File: config.mk
export PLATFORM = ihp-sg13g2
export DESIGN_NAME = microsequencer
export DESIGN_NICKNAME = d
export VERILOG_FILES = /design/src/rtl/microsequencer_pkg.sv /design/src/rtl/microsequencer_tstate_counter.sv /design/src/rtl/microsequencer.sv
export SDC_FILE = /design/constraint.sdc
export NUM_CORES = 1
export LEC_CHECK = 0
export BUFFER_PORTS_ARGS = -buffer_cell sg13g2_buf_2
export CAP_MARGIN = 10
export CORE_AREA = 30 30 93 96
export DETAILED_ROUTE_END_ITERATION = 8
export DIE_AREA = 0 0 123 126
export PLACE_DENSITY = 0.69
export SKIP_LAST_GASP = 1
export SYNTH_ARGS = -nofsm -noshare
export SYNTH_HDL_FRONTEND = slang
export SYNTH_SLANG_ARGS = --single-unit
File: constraint.sdc
create_clock -name clk -period 0.8 [get_ports clk]
set_input_delay 0.12 -clock clk [delete_from_list [all_inputs] [get_ports clk]]
set_output_delay 0.12 -clock clk [all_outputs]
set_load 0.05 [all_outputs]
File: src/rtl/microsequencer_pkg.sv
// rtl/microsequencer_pkg.sv - shared microcode word layout, fetch words and widths
package microsequencer_pkg;

  localparam int OP_BITS = 8;
  localparam int T_BITS  = 3;
  localparam int UA_BITS = OP_BITS + T_BITS;
  localparam int W_BITS  = 16;

  localparam logic [T_BITS-1:0] T_LAST = '1;

  // Word layout: [15] EO_bar, [14:12] out select, [11] NY, [10] PP, [7:4] in select
  localparam int EO_BAR_BIT  = 15;
  localparam int OUT_SEL_LSB = 12;
  localparam int IN_SEL_LSB  = 4;

  localparam logic [W_BITS-1:0] vEO = 16'h8000;
  localparam logic [W_BITS-1:0] vNY = 16'h0800;
  localparam logic [W_BITS-1:0] vPP = 16'h0400;

  localparam logic [W_BITS-1:0] vPO = 16'h0000;
  localparam logic [W_BITS-1:0] vMO = 16'h3000;
  localparam logic [W_BITS-1:0] vDO = 16'h1000;
  localparam logic [W_BITS-1:0] vAI = 16'h0020;
  localparam logic [W_BITS-1:0] vII = 16'h0040;
  localparam logic [W_BITS-1:0] vYI = 16'h0010;
  localparam logic [W_BITS-1:0] vDI = 16'h0030;

  localparam logic [W_BITS-1:0] FETCH0 = vEO | vPO | vAI;
  localparam logic [W_BITS-1:0] FETCH1 = vEO | vMO | vII | vPP;

  typedef enum logic [T_BITS-1:0] {
    T0 = 3'd0,
    T1 = 3'd1,
    T2 = 3'd2,
    T3 = 3'd3,
    T4 = 3'd4,
    T5 = 3'd5,
    T6 = 3'd6,
    T7 = 3'd7
  } tstate_e;

  function automatic logic [W_BITS-1:0] select_uinstr(
    input logic [T_BITS-1:0] t,
    input logic [W_BITS-1:0] rom_word
  );
    case (t)
      T0:      return FETCH0;
      T1:      return FETCH1;
      default: return rom_word;
    endcase
  endfunction

endpackage

File: src/rtl/microsequencer_tstate_counter.sv
// rtl/microsequencer_tstate_counter.sv - T-state counter with clear, hold and wrap detect
module tstate_counter
  import microsequencer_pkg::*;
(
  input  logic              clk,
  input  logic              reset_bar,
  input  logic              rt,
  input  logic              stall,
  output logic [T_BITS-1:0] t,
  output logic [T_BITS-1:0] t_next,
  output logic              wrap
);

  always_ff @(posedge clk or negedge reset_bar) begin
    if (!reset_bar) begin
      t <= '0;
    end else begin
      t <= t_next;
    end
  end

  // rt wins over the wrap, so a T7 that carries rt is a clean end of instruction
  always_comb begin
    t_next = t;
    wrap   = 1'b0;
    if (!stall) begin
      if (rt) begin
        t_next = '0;
      end else if (t == T_LAST) begin
        t_next = '0;
        wrap   = 1'b1;
      end else begin
        t_next = t + 1'b1;
      end
    end
  end

endmodule

File: src/rtl/microsequencer.sv
// rtl/microsequencer.sv - IR/T-state tracking, microcode ROM addressing and uinstr mux
module microsequencer
  import microsequencer_pkg::*;
(
  input  logic               clk,
  input  logic               reset_bar,
  input  logic [W_BITS-1:0]  bus_in,
  input  logic               ii_bar,
  input  logic               rt,
  input  logic               stall,
  output logic [UA_BITS-1:0] urom_addr,
  input  logic [W_BITS-1:0]  urom_data,
  output logic [W_BITS-1:0]  uinstr,
  output logic [T_BITS-1:0]  tstate,
  output logic [OP_BITS-1:0] ir,
  output logic               instr_start,
  output logic               ucode_err
);

  logic [T_BITS-1:0]  t_next;
  logic               wrap;
  logic [OP_BITS-1:0] ir_next;

  tstate_counter u_tstate_counter (
    .clk       (clk),
    .reset_bar (reset_bar),
    .rt        (rt),
    .stall     (stall),
    .t         (tstate),
    .t_next    (t_next),
    .wrap      (wrap)
  );

  always_comb begin
    ir_next = ir;
    if (!stall && !ii_bar) begin
      ir_next = bus_in[W_BITS-1 -: OP_BITS];
    end
  end

  always_ff @(posedge clk or negedge reset_bar) begin
    if (!reset_bar) begin
      ir        <= '0;
      ucode_err <= 1'b0;
    end else begin
      ir        <= ir_next;
      ucode_err <= wrap;
    end
  end

  // The ROM registers this address on the same edge that loads tstate/ir
  assign urom_addr   = {ir_next, t_next};
  assign uinstr      = select_uinstr(tstate, urom_data);
  assign instr_start = (tstate == T0);

endmodule

File: ihp-sg13g2_excerpts/config.mk
# Some lines of ihp-sg13g2/config.mk
# A value set with ?= is a default, which the design's own settings replace.
export DONT_USE_CELLS += \
sg13g2_lgcp_1 \
sg13g2_sighold \
sg13g2_slgcp_1 \
sg13g2_dfrbp_2
export MIN_ROUTING_LAYER    ?= Metal2
export MAX_ROUTING_LAYER    ?= Metal5
File: ihp-sg13g2_excerpts/tech.lef
# Some lines of ihp-sg13g2/lef/sg13g2_tech.lef
LAYER Metal1
  TYPE ROUTING ;
  DIRECTION HORIZONTAL ;
  PITCH 0.42 ;
  WIDTH 0.16 ;
END Metal1
LAYER Metal2
  TYPE ROUTING ;
  DIRECTION VERTICAL ;
  PITCH 0.48 ;
  WIDTH 0.20 ;
END Metal2
LAYER Metal3
  TYPE ROUTING ;
  DIRECTION HORIZONTAL ;
  PITCH 0.42 ;
  WIDTH 0.20 ;
END Metal3
LAYER Metal4
  TYPE ROUTING ;
  DIRECTION VERTICAL ;
  PITCH 0.48 ;
  WIDTH 0.20 ;
END Metal4
LAYER Metal5
  TYPE ROUTING ;
  DIRECTION HORIZONTAL ;
  PITCH 0.42 ;
  WIDTH 0.20 ;
END Metal5
# Some lines of ihp-sg13g2/lef/sg13g2_stdcell.lef
SITE CoreSite
  CLASS CORE ;
  SIZE 0.48 BY 3.78 ;
END CoreSite
File: ihp-sg13g2_excerpts/setRC.tcl
# Some lines of ihp-sg13g2/setRC.tcl
# Resistance in kohm and capacitance in pF, per um of wire. Final timing uses extracted values instead.
set_layer_rc -layer Metal2 -resistance 2.53519E-03 -capacitance 1.69121E-04
set_layer_rc -layer Metal3 -resistance 1.54329E-03 -capacitance 1.82832E-04
set_layer_rc -layer Metal4 -resistance 6.31424E-04 -capacitance 1.66454E-04
set_layer_rc -layer Metal5 -resistance 6.84051E-04 -capacitance 8.57431E-05
set_wire_rc -signal -resistance 2.07259E-03 -capacitance 1.73072E-04
set_wire_rc -clock -resistance 2.48603E-03 -capacitance 1.44812E-04
File: ihp-sg13g2_excerpts/cells.lib
/* Parts of the Liberty data used for synthesis and timing (excerpt, values as in the source).
   Cells: for some kinds of gate, the type with the most total area after synthesis of run 1. Some
   cells of the worst setup path after layout of run 1 are included. Delay tables are given for some
   arcs of that path, cut to the rows and columns near its slews and loads. Of an arc's conditions,
   only those that set its delay on the path are kept. Other cells, attributes and tables are
   omitted. */
/* ihp-sg13g2/lib/sg13g2_stdcell_typ_1p20V_25C.lib */
library (sg13g2_stdcell_typ_1p20V_25C) {
  delay_model : table_lookup;
  capacitive_load_unit (1,pf);
  leakage_power_unit : "1pW";
  time_unit : "1ns";
  voltage_unit : "1V";
  input_threshold_pct_fall : 50;
  input_threshold_pct_rise : 50;
  nom_temperature : 25;
  nom_voltage : 1.2;
  output_threshold_pct_fall : 50;
  output_threshold_pct_rise : 50;
  slew_lower_threshold_pct_fall : 20;
  slew_lower_threshold_pct_rise : 20;
  slew_upper_threshold_pct_fall : 80;
  slew_upper_threshold_pct_rise : 80;
  operating_conditions (sg13g2_stdcell_typ_1p20V_25C) {
    process : 1;
    temperature : 25;
    voltage : 1.2;
  }
  lu_table_template (TIMING_DELAY_7x7ds1) {
    variable_1 : input_net_transition;
    variable_2 : total_output_net_capacitance;
  }
  cell (sg13g2_a21o_1) {
    area : 12.7008;
    cell_leakage_power : 158.296;
    pin (X) {
      direction : "output";
      function : "((A1*A2)+B1)";
    }
    pin (A1) {
      direction : "input";
      capacitance : 0.00271758;
    }
    pin (A2) {
      direction : "input";
      capacitance : 0.00280734;
    }
    pin (B1) {
      direction : "input";
      capacitance : 0.00263163;
    }
  }
  cell (sg13g2_a21o_2) {
    area : 14.5152;
    pin (X) {
      direction : "output";
      function : "((A1*A2)+B1)";
      timing () {
        related_pin : "B1";
        timing_sense : positive_unate;
        timing_type : combinational;
        when : "(A1 * !A2)";
        cell_rise (TIMING_DELAY_7x7ds1) {
          index_1 ("0.0186, 0.0966");
          index_2 ("0.001, 0.0468");
          values ( \
            "0.0559497, 0.12724", \
            "0.0929691, 0.166065" \
          );
        }
      }
    }
    pin (A1) {
      direction : "input";
      capacitance : 0.00289873;
    }
    pin (A2) {
      direction : "input";
      capacitance : 0.00289238;
    }
    pin (B1) {
      direction : "input";
      capacitance : 0.00274853;
    }
  }
  cell (sg13g2_and2_1) {
    area : 9.072;
    cell_leakage_power : 137.61;
    pin (X) {
      direction : "output";
      function : "(A*B)";
    }
    pin (A) {
      direction : "input";
      capacitance : 0.00254256;
    }
    pin (B) {
      direction : "input";
      capacitance : 0.00253612;
    }
  }
  cell (sg13g2_buf_4) {
    area : 14.5152;
    pin (X) {
      direction : "output";
      function : "A";
      timing () {
        related_pin : "A";
        timing_sense : positive_unate;
        timing_type : combinational;
        cell_fall (TIMING_DELAY_7x7ds1) {
          index_1 ("0.0186, 0.0966");
          index_2 ("0.001, 0.0936");
          values ( \
            "0.0624446, 0.126646", \
            "0.0998451, 0.165055" \
          );
        }
      }
    }
    pin (A) {
      direction : "input";
      capacitance : 0.00370215;
    }
  }
  cell (sg13g2_buf_8) {
    area : 23.5872;
    pin (X) {
      direction : "output";
      function : "A";
      timing () {
        related_pin : "A";
        timing_sense : positive_unate;
        timing_type : combinational;
        cell_rise (TIMING_DELAY_7x7ds1) {
          index_1 ("0.0186, 0.0966, 0.174");
          index_2 ("0.001, 0.1872");
          values ( \
            "0.0558704, 0.128711", \
            "0.0936785, 0.167695", \
            "0.118276, 0.194256" \
          );
        }
      }
    }
    pin (A) {
      direction : "input";
      capacitance : 0.00856578;
    }
  }
  cell (sg13g2_dfrbpq_1) {
    area : 48.9888;
    cell_leakage_power : 510.516;
    pin (Q) {
      direction : "output";
      function : "IQ";
    }
    pin (CLK) {
      direction : "input";
      capacitance : 0.00276968;
    }
    pin (D) {
      direction : "input";
      capacitance : 0.00141962;
    }
    pin (RESET_B) {
      direction : "input";
      capacitance : 0.00508666;
    }
    ff (IQ,IQN) {
      clear : "RESET_B'";
      clocked_on : "CLK";
      next_state : "D";
    }
  }
  cell (sg13g2_dfrbpq_2) {
    area : 50.8032;
    pin (Q) {
      direction : "output";
      function : "IQ";
      timing () {
        related_pin : "CLK";
        timing_sense : non_unate;
        timing_type : rising_edge;
        cell_fall (TIMING_DELAY_7x7ds1) {
          index_1 ("0.0186, 0.0966, 0.174");
          index_2 ("0.001, 0.0468, 0.078");
          values ( \
            "0.166796, 0.229169, 0.264228", \
            "0.204373, 0.266674, 0.301771", \
            "0.229688, 0.291984, 0.327085" \
          );
        }
      }
    }
    pin (CLK) {
      direction : "input";
      capacitance : 0.00277906;
    }
    pin (D) {
      direction : "input";
      capacitance : 0.00142328;
    }
    pin (RESET_B) {
      direction : "input";
      capacitance : 0.00513072;
    }
    ff (IQ,IQN) {
      clear : "RESET_B'";
      clocked_on : "CLK";
      next_state : "D";
    }
  }
  cell (sg13g2_mux2_1) {
    area : 18.144;
    cell_leakage_power : 246.339;
    pin (X) {
      direction : "output";
      function : "(!S*A0)+(S*A1)";
    }
    pin (A0) {
      direction : "input";
      capacitance : 0.00278055;
    }
    pin (A1) {
      direction : "input";
      capacitance : 0.00288461;
    }
    pin (S) {
      direction : "input";
      capacitance : 0.00505031;
    }
  }
  cell (sg13g2_nor2_2) {
    area : 10.8864;
    pin (Y) {
      direction : "output";
      function : "!(A+B)";
      timing () {
        related_pin : "B";
        timing_sense : negative_unate;
        timing_type : combinational;
        cell_rise (TIMING_DELAY_7x7ds1) {
          index_1 ("0.0186, 0.0966, 0.174");
          index_2 ("0.001, 0.0234, 0.039");
          values ( \
            "0.0310609, 0.0993172, 0.144975", \
            "0.0515849, 0.133242, 0.179925", \
            "0.062146, 0.161613, 0.212425" \
          );
        }
      }
    }
    pin (A) {
      direction : "input";
      capacitance : 0.00580332;
    }
    pin (B) {
      direction : "input";
      capacitance : 0.00560432;
    }
  }
  cell (sg13g2_or2_1) {
    area : 9.072;
    pin (X) {
      direction : "output";
      function : "(A+B)";
      timing () {
        related_pin : "A";
        timing_sense : positive_unate;
        timing_type : combinational;
        cell_fall (TIMING_DELAY_7x7ds1) {
          index_1 ("0.0186, 0.0966");
          index_2 ("0.001, 0.0234");
          values ( \
            "0.0927283, 0.157376", \
            "0.122088, 0.187558" \
          );
        }
      }
    }
    pin (A) {
      direction : "input";
      capacitance : 0.00246875;
    }
    pin (B) {
      direction : "input";
      capacitance : 0.00229712;
    }
  }
}
* Cells and area after synthesis of run 1, for the excerpt's cell types *
instances and area
  cell type                     number  area (um^2)
  dfrbpq_1                      12      587.9
  mux2_1                        9       163.3
  and2_1                        10      90.7
  a21o_1                        5       63.5
  buf_8                         2       47.2
  nor2_2                        3       32.7
  or2_1                         1       9.1
  types not in the excerpt (7)  13      103.4
  total                         55      1097.7

* Worst setup path after layout of run 1, arc by arc *
Loads are pin plus wire capacitance. Wire resistance can move a delay away from a plain table lookup.

launch
  path kind = register -> output
  launch clock arrival = 0.1587 ns

arc by arc
  cell type  arc       edge in and out  wire delay to the input (ns)  input transition (ns)  fanout  load (pF)  arc delay (ns)
  dfrbpq_2   CLK -> Q  rise -> fall     0.0000                        0.0619                 2       0.0076     0.1966
  or2_1      A -> X    fall -> fall     0.0001                        0.0260                 2       0.0103     0.1222
  buf_4      A -> X    fall -> fall     0.0001                        0.0477                 6       0.0251     0.0931
  nor2_2     B -> Y    fall -> rise     0.0004                        0.0336                 4       0.0160     0.0824
  a21o_2     B1 -> X   rise -> rise     0.0001                        0.0826                 1       0.0128     0.1050
  buf_8      A -> X    rise -> rise     0.0002                        0.0425                 1       0.0554     0.0884

end of the path
  data arrival time = 0.8482 ns
  required time = 0.6800 ns
  setup slack = -0.1682 ns

==> flow_summary_export.csv, run 1 <==
group,metric,value,unit
status,outcome,"finished, violations left",
status,violations,"setup timing",
setup_path,required,0.68,ns
die,die_h,126,um
timing,setup_viol_count_final,21,
place,dp_slack,-0.02545,ns
setup_path,r2r.worst_path.cells,8,
timing,slew_headroom,0.9498,
setup_path,critPathKind,"flop to output pin",
setup_path,cp_num_cells,5,
place,routabilityCongestion,0.6122,
setup_path,path_max_fanout,6,
yosys,synth_seq_cells,12,
die,nWellTaps,0,
routing,vias,688,
cts,htree_levels,1,
yosys,netlist_area,0.001098,mm^2
global_route,grt-ovfl-total,0,
setup_path,critPathCaptureType,"output pin",
final_layout,postLayoutCellArea,0.002348,mm^2
timing,min_period,0.9682,ns
final_layout,layout-drive-gt1-share,0.6601,
yosys,synth_comb_area_leader,"simple AND/OR/NAND/NOR gates",
final_layout,ff_latch_area,593.3,um^2
yosys,synth_compound_area_frac,0.09917,
global_route,antenna_found_initial,0,
cts,cts.root.buffer_cell,"buf_2",
die,pin_count,77,
setup_path,slowest_delay,0.20,ns
power_and_ir_drop,p_int,0.001545,W
place,io_buffer_count,68,
setup_path,slowest_stage,"dfrbpq_2",
yosys,syn-num-nets,92,
routing,drtIter0Drc,25,
timing,slew_violations,0,
power_and_ir_drop,p_sw_frac,0.3468,
timing,rsz0062_at_grt,"true",
yosys,postSynthAreaPerCell,19.96,um^2
power_and_ir_drop,ir_worst_vdd,5921,uV
place,dp.final_hpwl,3.991,mm
cts,cts_sinks,12,
global_route,grt_max_degree,9,
yosys,synthMuxAreaShare,0.1488,
routing,drtAntennaViolNets,0,
yosys,synth_top_area_share,0.5355,
yosys,synth-seq-area-share,0.5355,
die,fp.dieW,123,um
yosys,synth-simple-area-share,0.1636,
yosys,yosys-top-cells-count,"dfrbpq_1, and2_1, mux2_1",
setup_path,critical_path_buf_inv_count,2,
cts,clock_latency,0.16,ns
final_layout,fillers,211,
final_layout,finalNonFillerCells,153,
routing,drcViolationCount,0,
timing,hold_viol_final,0,
timing,fin_ws,-0.1682,ns
power_and_ir_drop,power.switching,0.0008200,W
routing,routed_wl,4.675,mm
final_layout,nNetsFinal,191,
final_layout,insertedDiodeCount,0,
setup_path,crit_family,"flip-flops",
global_route,grtUsageTotal,0.04001,
routing,wl_per_cell,30.56,um
timing,drv_fanout,0,
yosys,ys_types,14,
yosys,synth_area_leader_cell,"dfrbpq_1",
yosys,syn_inst,55,
hold_path,hold_depth,2,
die,num_rows,17,
cts,clkTransAtPathRegs,0.06,ns
cts,clock_path_buffers,2,
yosys,yosys_warnings,1,
power_and_ir_drop,p_per_area,1007,mW/mm^2
power_and_ir_drop,combPwrFrac,0.529,
setup_path,crit_arrival,0.85,ns
die,coreArea,0.004010,mm^2
cts,cts_made_buffers,3,
power_and_ir_drop,power,0.002365,W
place,placed_area,0.001903,mm^2
setup_path,start_kind,"flop",
yosys,yosysMostFrequentCell,"dfrbpq_1",
timing,fin_crit_sh,1.210,
routing,viasPerCell,4.497,
timing,clock_skew,0.00007376,ns
global_route,grt_pass1_vias,763,
global_route,grt_pass1_wl,6.408,mm
timing,tightest_slew,0.1258,ns
yosys,ys_top_cells_by_area,"dfrbpq_1, mux2_1, and2_1",
die,initial_core_util,0.2738,
power_and_ir_drop,power_frac_seq,0.388,
flow_run,cap_violations,0,
hold_path,hold_path.class,"primary input to flop",
power_and_ir_drop,p_clk_frac,0.083,
routing,dr.pass1.iters,4,
cts,cts_tree,"built",
cts,cts_hold_buffers,0,
setup_path,path_cells,"or2_1, buf_4, nor2_2, a21o_2, buf_8",
yosys,synth_xor_area_frac,0,
power_and_ir_drop,leakage,133.9,nW
timing,fmax,1033,MHz
die,die_area,0.01550,mm^2
yosys,synthFlopType,"dfrbpq_1",
final_layout,multi_input_area,482.6,um^2
place,dpl.cell_count,142,
final_layout,syn_to_final_growth,113.9,%
## power by group through the flow
stage          combinational [W]  sequential (W)  clock [W]
2_1_floorplan           0.000545         0.00105          0
3_3_place_gp            0.000985        0.000929          0
5_1_grt                  0.00131        0.000920   0.000226
6_report                 0.00125        0.000917   0.000197
4_1_cts                  0.00118        0.000918   0.000203
3_5_place_dp            0.000993        0.000933          0
## flip-flops by register name, summed over array words and instances (netlist names)
register and count:
ucode_err 1, ir 8, u_tstate_counter.t 3
## cell usage in the layout, fill, tap and decap left out
master / synthesis / layout
mux2_1: 9 / 7
nor2_2: 3 / 3
nor2_1: 3 / 3
nand2_1: 1 / 1
buf_8: 2 / 23
a21oi_1: 1 / 1
nand3_1: 1 / 1
inv_1: 2 / 2
buf_2: 0 / 44
o21ai_1: 4 / 4
nand2b_1: 1 / 1
buf_1: 0 / 22
or2_1: 1 / 1
and2_2: 0 / 10
buf_4: 0 / 11
a21o_2: 0 / 5
dfrbpq_1: 12 / 9
mux2_2: 0 / 2
dfrbpq_2: 0 / 3
## cell type report
cell class,count,share of cell area
Sequential cell,12,0.2527
Inverter,2,0.004637
Multi-Input combinational cell,39,0.2056
Clock buffer,4,0.01468
Timing Repair Buffer,96,0.5224
## layer usage
layer,part of all wire,up-vias,wire (um),GRT usage
Metal2,0.42,295,1982,0.07649
Metal4,0.0034,0,16,0
Metal1,-,389,-,-
Metal3,0.57,4,2676,0.08217
Metal5,0,-,0,0
## cell families after synthesis
kind of cell / count (synthesis)
flip-flops: 12
multiplexers: 9
buffers and inverters: 4
AO/OA/AOI/OAI: 10
AND/OR/NAND/NOR: 20
## path summary, 6_finish.rpt
path,to,startpoint,slack (ns)
hold reg to reg,ir[4],ir[4],0.35
setup reg to reg,u_tstate_counter.t[2],u_tstate_counter.t[1],-0.13
max in group asynchronous,ir[4],reset_bar,0.44
setup / recovery,uinstr[12],u_tstate_counter.t[2],-0.17
min in group asynchronous,ir[5],reset_bar,0.19
hold / removal,ir[4],bus_in[12],0.17
## repair_timing
| item | CTS | global route |
|---|---|---|
| setup buffers | 6 | 2 |
| setup endpoints to repair | 22 | 30 |
| gates resized for setup | 37 | 16 |
| pin swaps | 2 | 1 |
## through the flow
stage                     utilization  hold WS (ns)   TNS, ns
after floorplan                     -        0.2170    -1.487
after global placement         0.4747        0.3210  -0.03224
after detailed placement       0.4747        0.3275   -0.2430
after CTS                      0.5561        0.1564    -2.923
after global routing           0.5855        0.1503    -4.208
final                          0.5855        0.1655    -2.745
Power figures use the tool's default switching activity.
==> inputs of run 2 (changes only) <==
Settings changed: CTS_BUF_LIST set to sg13g2_buf_4, SKIP_CTS_REPAIR_TIMING set to 1.
==> flow_summary_export.csv, run 2 (synthesis results as in run 1) <==
group,metric,value,unit
die,num_rows,17,
routing,routed_wl,4.548,mm
setup_path,critPathKind,"flop to output pin",
cts,cts_sinks,12,
global_route,antenna_found_initial,0,
timing,fin_crit_sh,1.224,
power_and_ir_drop,combPwrFrac,0.499,
die,die_h,126,um
die,nWellTaps,0,
timing,clock_skew,0.00001263,ns
power_and_ir_drop,leakage,137.2,nW
global_route,grtUsageTotal,0.03737,
final_layout,multi_input_area,482.6,um^2
status,outcome,"finished, violations left",
cts,clock_path_buffers,2,
timing,holdWs,0.1611,ns
timing,hold_viol_final,0,
flow_run,cap_violations,0,
final_layout,biggestRegsByFlops,"ir (8), u_tstate_counter.t (3), ucode_err (1)",
power_and_ir_drop,p_per_area,1062,mW/mm^2
power_and_ir_drop,p_sw_frac,0.3456,
die,coreArea,0.004010,mm^2
final_layout,post-route-util,0.5538,
power_and_ir_drop,p_clk_frac,0.109,
final_layout,layout-drive-gt1-share,0.6824,
setup_path,path_cells,"or2_1, buf_4, buf_8, and2_2, buf_4",
final_layout,ff_latch_area,593.3,um^2
cts,htree_levels,1,
setup_path,start_kind,"flop",
global_route,grt_pass1_vias,746,
power_and_ir_drop,ir_worst_vdd,4885,uV
place,dp.final_hpwl,3.991,mm
routing,drcViolationCount,0,
global_route,grt-ovfl-total,0,
cts,clkTransAtPathRegs,0.04,ns
global_route,grt_pass1_wl,5.961,mm
status,violations,"setup timing",
routing,viasPerCell,4.581,
setup_path,slowest_delay,0.19,ns
final_layout,fillers,221,
cts,clock_latency,0.17,ns
final_layout,max_flop_register,"ir",
timing,fin_ws,-0.1789,ns
die,pin_count,77,
routing,drtIter0Drc,20,
timing,tightest_slew,0.1265,ns
final_layout,layout_commonest_cell,"buf_2",
final_layout,final_cell_mix,"buf_2, buf_4, buf_1",
setup_path,path_max_fanout,8,
power_and_ir_drop,power,0.002358,W
die,initial_core_util,0.2738,
setup_path,critPathMostFrequentCell,"buf_4",
routing,drtAntennaViolNets,0,
setup_path,slowest_stage,"dfrbpq_2",
routing,wl_per_cell,30.73,um
setup_path,critPathCaptureType,"output pin",
power_and_ir_drop,power_frac_seq,0.391,
timing,slew_violations,0,
final_layout,insertedDiodeCount,0,
global_route,grt_max_degree,9,
cts,cts.root.buffer_cell,"buf_4",
final_layout,largest_reg_flops,8,
place,io_buffer_count,68,
power_and_ir_drop,p_int,0.001543,W
setup_path,required,0.68,ns
timing,min_period,0.9789,ns
die,die_area,0.01550,mm^2
place,routabilityCongestion,0.6122,
timing,slew_headroom,0.9495,
timing,fmax,1022,MHz
timing,setup_viol_count_final,20,
timing,rsz0062_at_grt,"true",
timing,drv_fanout,0,
hold_path,hold_path.class,"primary input to flop",
cts,cts_made_buffers,3,
power_and_ir_drop,power.switching,0.0008149,W
die,fp.dieW,123,um
routing,dr.pass1.iters,4,
setup_path,crit_arrival,0.86,ns
final_layout,nNetsFinal,186,
final_layout,syn_to_final_growth,102.3,%
routing,vias,678,
cts,cts_tree,"built",
==> run 2: cell types whose count changed in the layout (fill, tap and decap cells not counted), sizes merged <==
cell | previous run | this run
buf | 100 | 94
inv | 2 | 3
==> run 2: critical path, delay by kind of cell, from the launching register on <==
family | cells | cell delay (ns)
flops | 1 | 0.19
buf+inv | 3 | 0.31
simple gates | 2 | 0.19
==> run 2: area by class of cell <==
type / instances / area share
Timing Repair Buffer: 91 / 0.4886
Inverter: 2 / 0.004902
Multi-Input combinational cell: 39 / 0.2173
Clock inverter: 1 / 0.002451
Sequential cell: 12 / 0.2672
Clock buffer: 3 / 0.01961
==> run 2: power by group through the flow <==
stage	clock, W	combinational (W)	sequential, W
2_1_floorplan	0	0.000545	0.00105
3_3_place_gp	0	0.000985	0.000929
3_5_place_dp	0	0.000993	0.000933
4_1_cts	0.000262	0.000995	0.000924
5_1_grt	0.000278	0.00124	0.000927
6_report	0.000257	0.00118	0.000923
==> run 2: per-layer routing <==
layer   routed length (um)  track usage
Metal2                1881      0.06603
Metal3                2650      0.08082
Metal4                  16            0
Metal5                   0            0
==> run 2: final timing paths <==
check,startpoint,end,slack (ns),cells after the start
worst min register to register,ir[4],ir[4],0.34,1
worst max register to register,u_tstate_counter.t[0],u_tstate_counter.t[2],0.03,4
worst max-delay path,u_tstate_counter.t[2],uinstr[7],-0.18,5
max in group asynchronous,reset_bar,ir[4],0.45,2
worst min-delay path,bus_in[12],ir[4],0.16,2
min in group asynchronous,reset_bar,ir[5],0.19,1
==> run 2: stage by stage <==
step | setup slack, ns | instances | area [um^2] | setup TNS, ns
2_1_floorplan | -0.3251 | 55 | 1152 | -1.487
3_3_place_gp | -0.01401 | 142 | 1903 | -0.03224
3_5_place_dp | -0.02545 | 142 | 1903 | -0.2430
4_1_cts | -0.2170 | 146 | 1952 | -3.546
5_1_grt | -0.2361 | 148 | 2221 | -4.021
6_report | -0.1789 | 148 | 2221 | -2.904
==> inputs of run 3 (changes only) <==
==> constraint.sdc (replaced) <==
create_clock -name clk -period 0.8 [get_ports clk]
set_input_delay 0.16 -clock clk [delete_from_list [all_inputs] [get_ports clk]]
set_output_delay 0.16 -clock clk [all_outputs]
set_load 0.05 [all_outputs]
==> flow_summary_export.csv, run 3 (synthesis results as in run 1) <==
group,metric,value,unit
status,outcome,"finished, violations left",
status,violations,"setup timing",
timing,tightest_slew,0.1260,ns
hold_path,hold_depth,2,
final_layout,finalNonFillerCells,150,
routing,routed_wl,4.785,mm
cts,htree_levels,1,
timing,fin_crit_sh,1.285,
final_layout,nNetsFinal,188,
timing,slew_headroom,0.9498,
routing,drtIter0Drc,19,
cts,clock_path_buffers,2,
global_route,grtUsageTotal,0.03821,
timing,drv_fanout,0,
cts,cts_sinks,12,
routing,dr.pass1.iters,4,
timing,fmax,972.7,MHz
routing,drcViolationCount,0,
setup_path,required,0.64,ns
setup_path,slowest_delay,0.18,ns
routing,wirelength_metal2,2.104,mm
place,dpl.cell_count,139,
place,dp_slack,-0.1147,ns
place,io_buffer_count,68,
hold_path,min_to,"ir[6]",
final_layout,layout-drive-gt1-share,0.7133,
place,routabilityCongestion,0.5975,
setup_path,path_max_fanout,8,
setup_path,slowest_stage,"dfrbpq_2",
place,dp.final_hpwl,4.092,mm
die,initial_core_util,0.2738,
setup_path,critPathKind,"flop to output pin",
cts,cts_tree,"built",
routing,drtAntennaViolNets,0,
timing,slew_violations,0,
routing,wl_metal3,2.661,mm
hold_path,hold_path.class,"primary input to flop",
final_layout,syn_to_final_growth,123.0,%
die,pin_count,77,
routing,vias,710,
die,coreArea,0.004010,mm^2
setup_path,path_cells,"or2_1, buf_8, nor2_2, a21o_2, buf_8",
final_layout,biggestRegsByFlops,"ir (8), u_tstate_counter.t (3), ucode_err (1)",
routing,wl_per_cell,31.90,um
cts,clock_latency,0.17,ns
global_route,grt_pass1_wl,6.156,mm
setup_path,critPathCaptureType,"output pin",
global_route,grt-ovfl-total,0,
global_route,grt_max_degree,9,
die,die_area,0.01550,mm^2
timing,hold_viol_final,0,
flow_run,cap_violations,0,
routing,viasPerCell,4.733,
power_and_ir_drop,ir_worst_vdd,10530,uV
timing,rsz0062_at_grt,"true",
setup_path,crit_arrival,0.87,ns
global_route,grt_pass1_vias,751,
timing,min_period,1.028,ns
setup_path,r2r.worst_path.cells,4,
cts,cts.root.buffer_cell,"buf_4",
timing,fin_ws,-0.2281,ns
final_layout,largest_reg_flops,8,
setup_path,startpoint,"u_tstate_counter.t[1]",
timing,clock_skew,0.00006944,ns
cts,clkTransAtPathRegs,0.05,ns
hold_path,hold_start,"bus_in[14]",
setup_path,timing.rr.start,"u_tstate_counter.t[1]",
final_layout,layout_commonest_cell,"buf_2",
die,die_h,126,um
power_and_ir_drop,leakage,129.2,nW
die,nWellTaps,0,
cts,cts_made_buffers,3,
final_layout,fillers,212,
final_layout,insertedDiodeCount,0,
setup_path,reg2reg_slack,0.08,ns
die,num_rows,17,
setup_path,r2r_end,"u_tstate_counter.t[2]",
global_route,antenna_found_initial,0,
die,fp.dieW,123,um
final_layout,max_flop_register,"ir",
power_and_ir_drop,p_per_area,1028,mW/mm^2
setup_path,start_kind,"flop",
timing,setup_viol_count_final,28,
setup_path,critPathMostFrequentCell,"buf_8",
final_layout,final_cell_mix,"buf_2, buf_8, buf_1",
routing,wl_metal4,19,um
## run 3: power breakdown
| group | internal (W) | switching (W) |
|---|---|---|
| clock network | 0.000142 | 0.000122 |
| logic | 0.000626 | 0.000704 |
| registers | 0.000896 | 0.0000253 |
## run 3: critical path: cells and delay by family, from the launching register on
family / cells / cell delay [ns]
AND/OR/NAND/NOR: 2 / 0.22
flip-flops: 1 / 0.18
AO/OA/AOI/OAI: 1 / 0.10
buffers and inverters: 2 / 0.19
## run 3: area by class of cell
type	count	area, um^2	area share
clock buffers	3	43.55	0.01779
inverters	2	10.89	0.004448
clock inverters	1	5.443	0.002224
flip-flops and latches	12	593.3	0.2424
multi-input cells	39	493.5	0.2016
repair buffers	93	1301	0.5315
## run 3: per-layer routing
| metal | vias up | GRT usage | share of wire |
|---|---|---|---|
| Metal1 | 385 | - | - |
| Metal5 | - | 0 | 0 |
| Metal3 | 4 | 0.07789 | 0.56 |
| Metal2 | 321 | 0.07380 | 0.44 |
| Metal4 | 0 | 0 | 0.0040 |
## run 3: metrics by stage
step	instance area (um^2)	total power, W	setup TNS (ns)	hold slack, ns	utilization
floorplan	1167	0.001611	-2.200	0.2570	-
global placement	1894	0.001919	-1.658	0.3337	0.4724
detailed placement	1894	0.001939	-1.884	0.3377	0.4724
CTS	1943	0.002205	-5.478	0.1926	0.4846
global route	2448	0.002605	-5.225	0.2067	0.6104
finish	2448	0.002515	-4.012	0.2082	0.6104
## run 3: how the worst max path moves through the flow
stage	end	slack, ns	depth (start not counted)
3_3_place_gp	urom_addr[2]	-0.1	5
2_1_floorplan	u_tstate_counter.t[2]	-0.33	2
3_5_place_dp	urom_addr[2]	-0.11	5
5_1_grt	urom_addr[2]	-0.28	4
4_1_cts	uinstr[11]	-0.27	5
6_report	uinstr[5]	-0.23	5
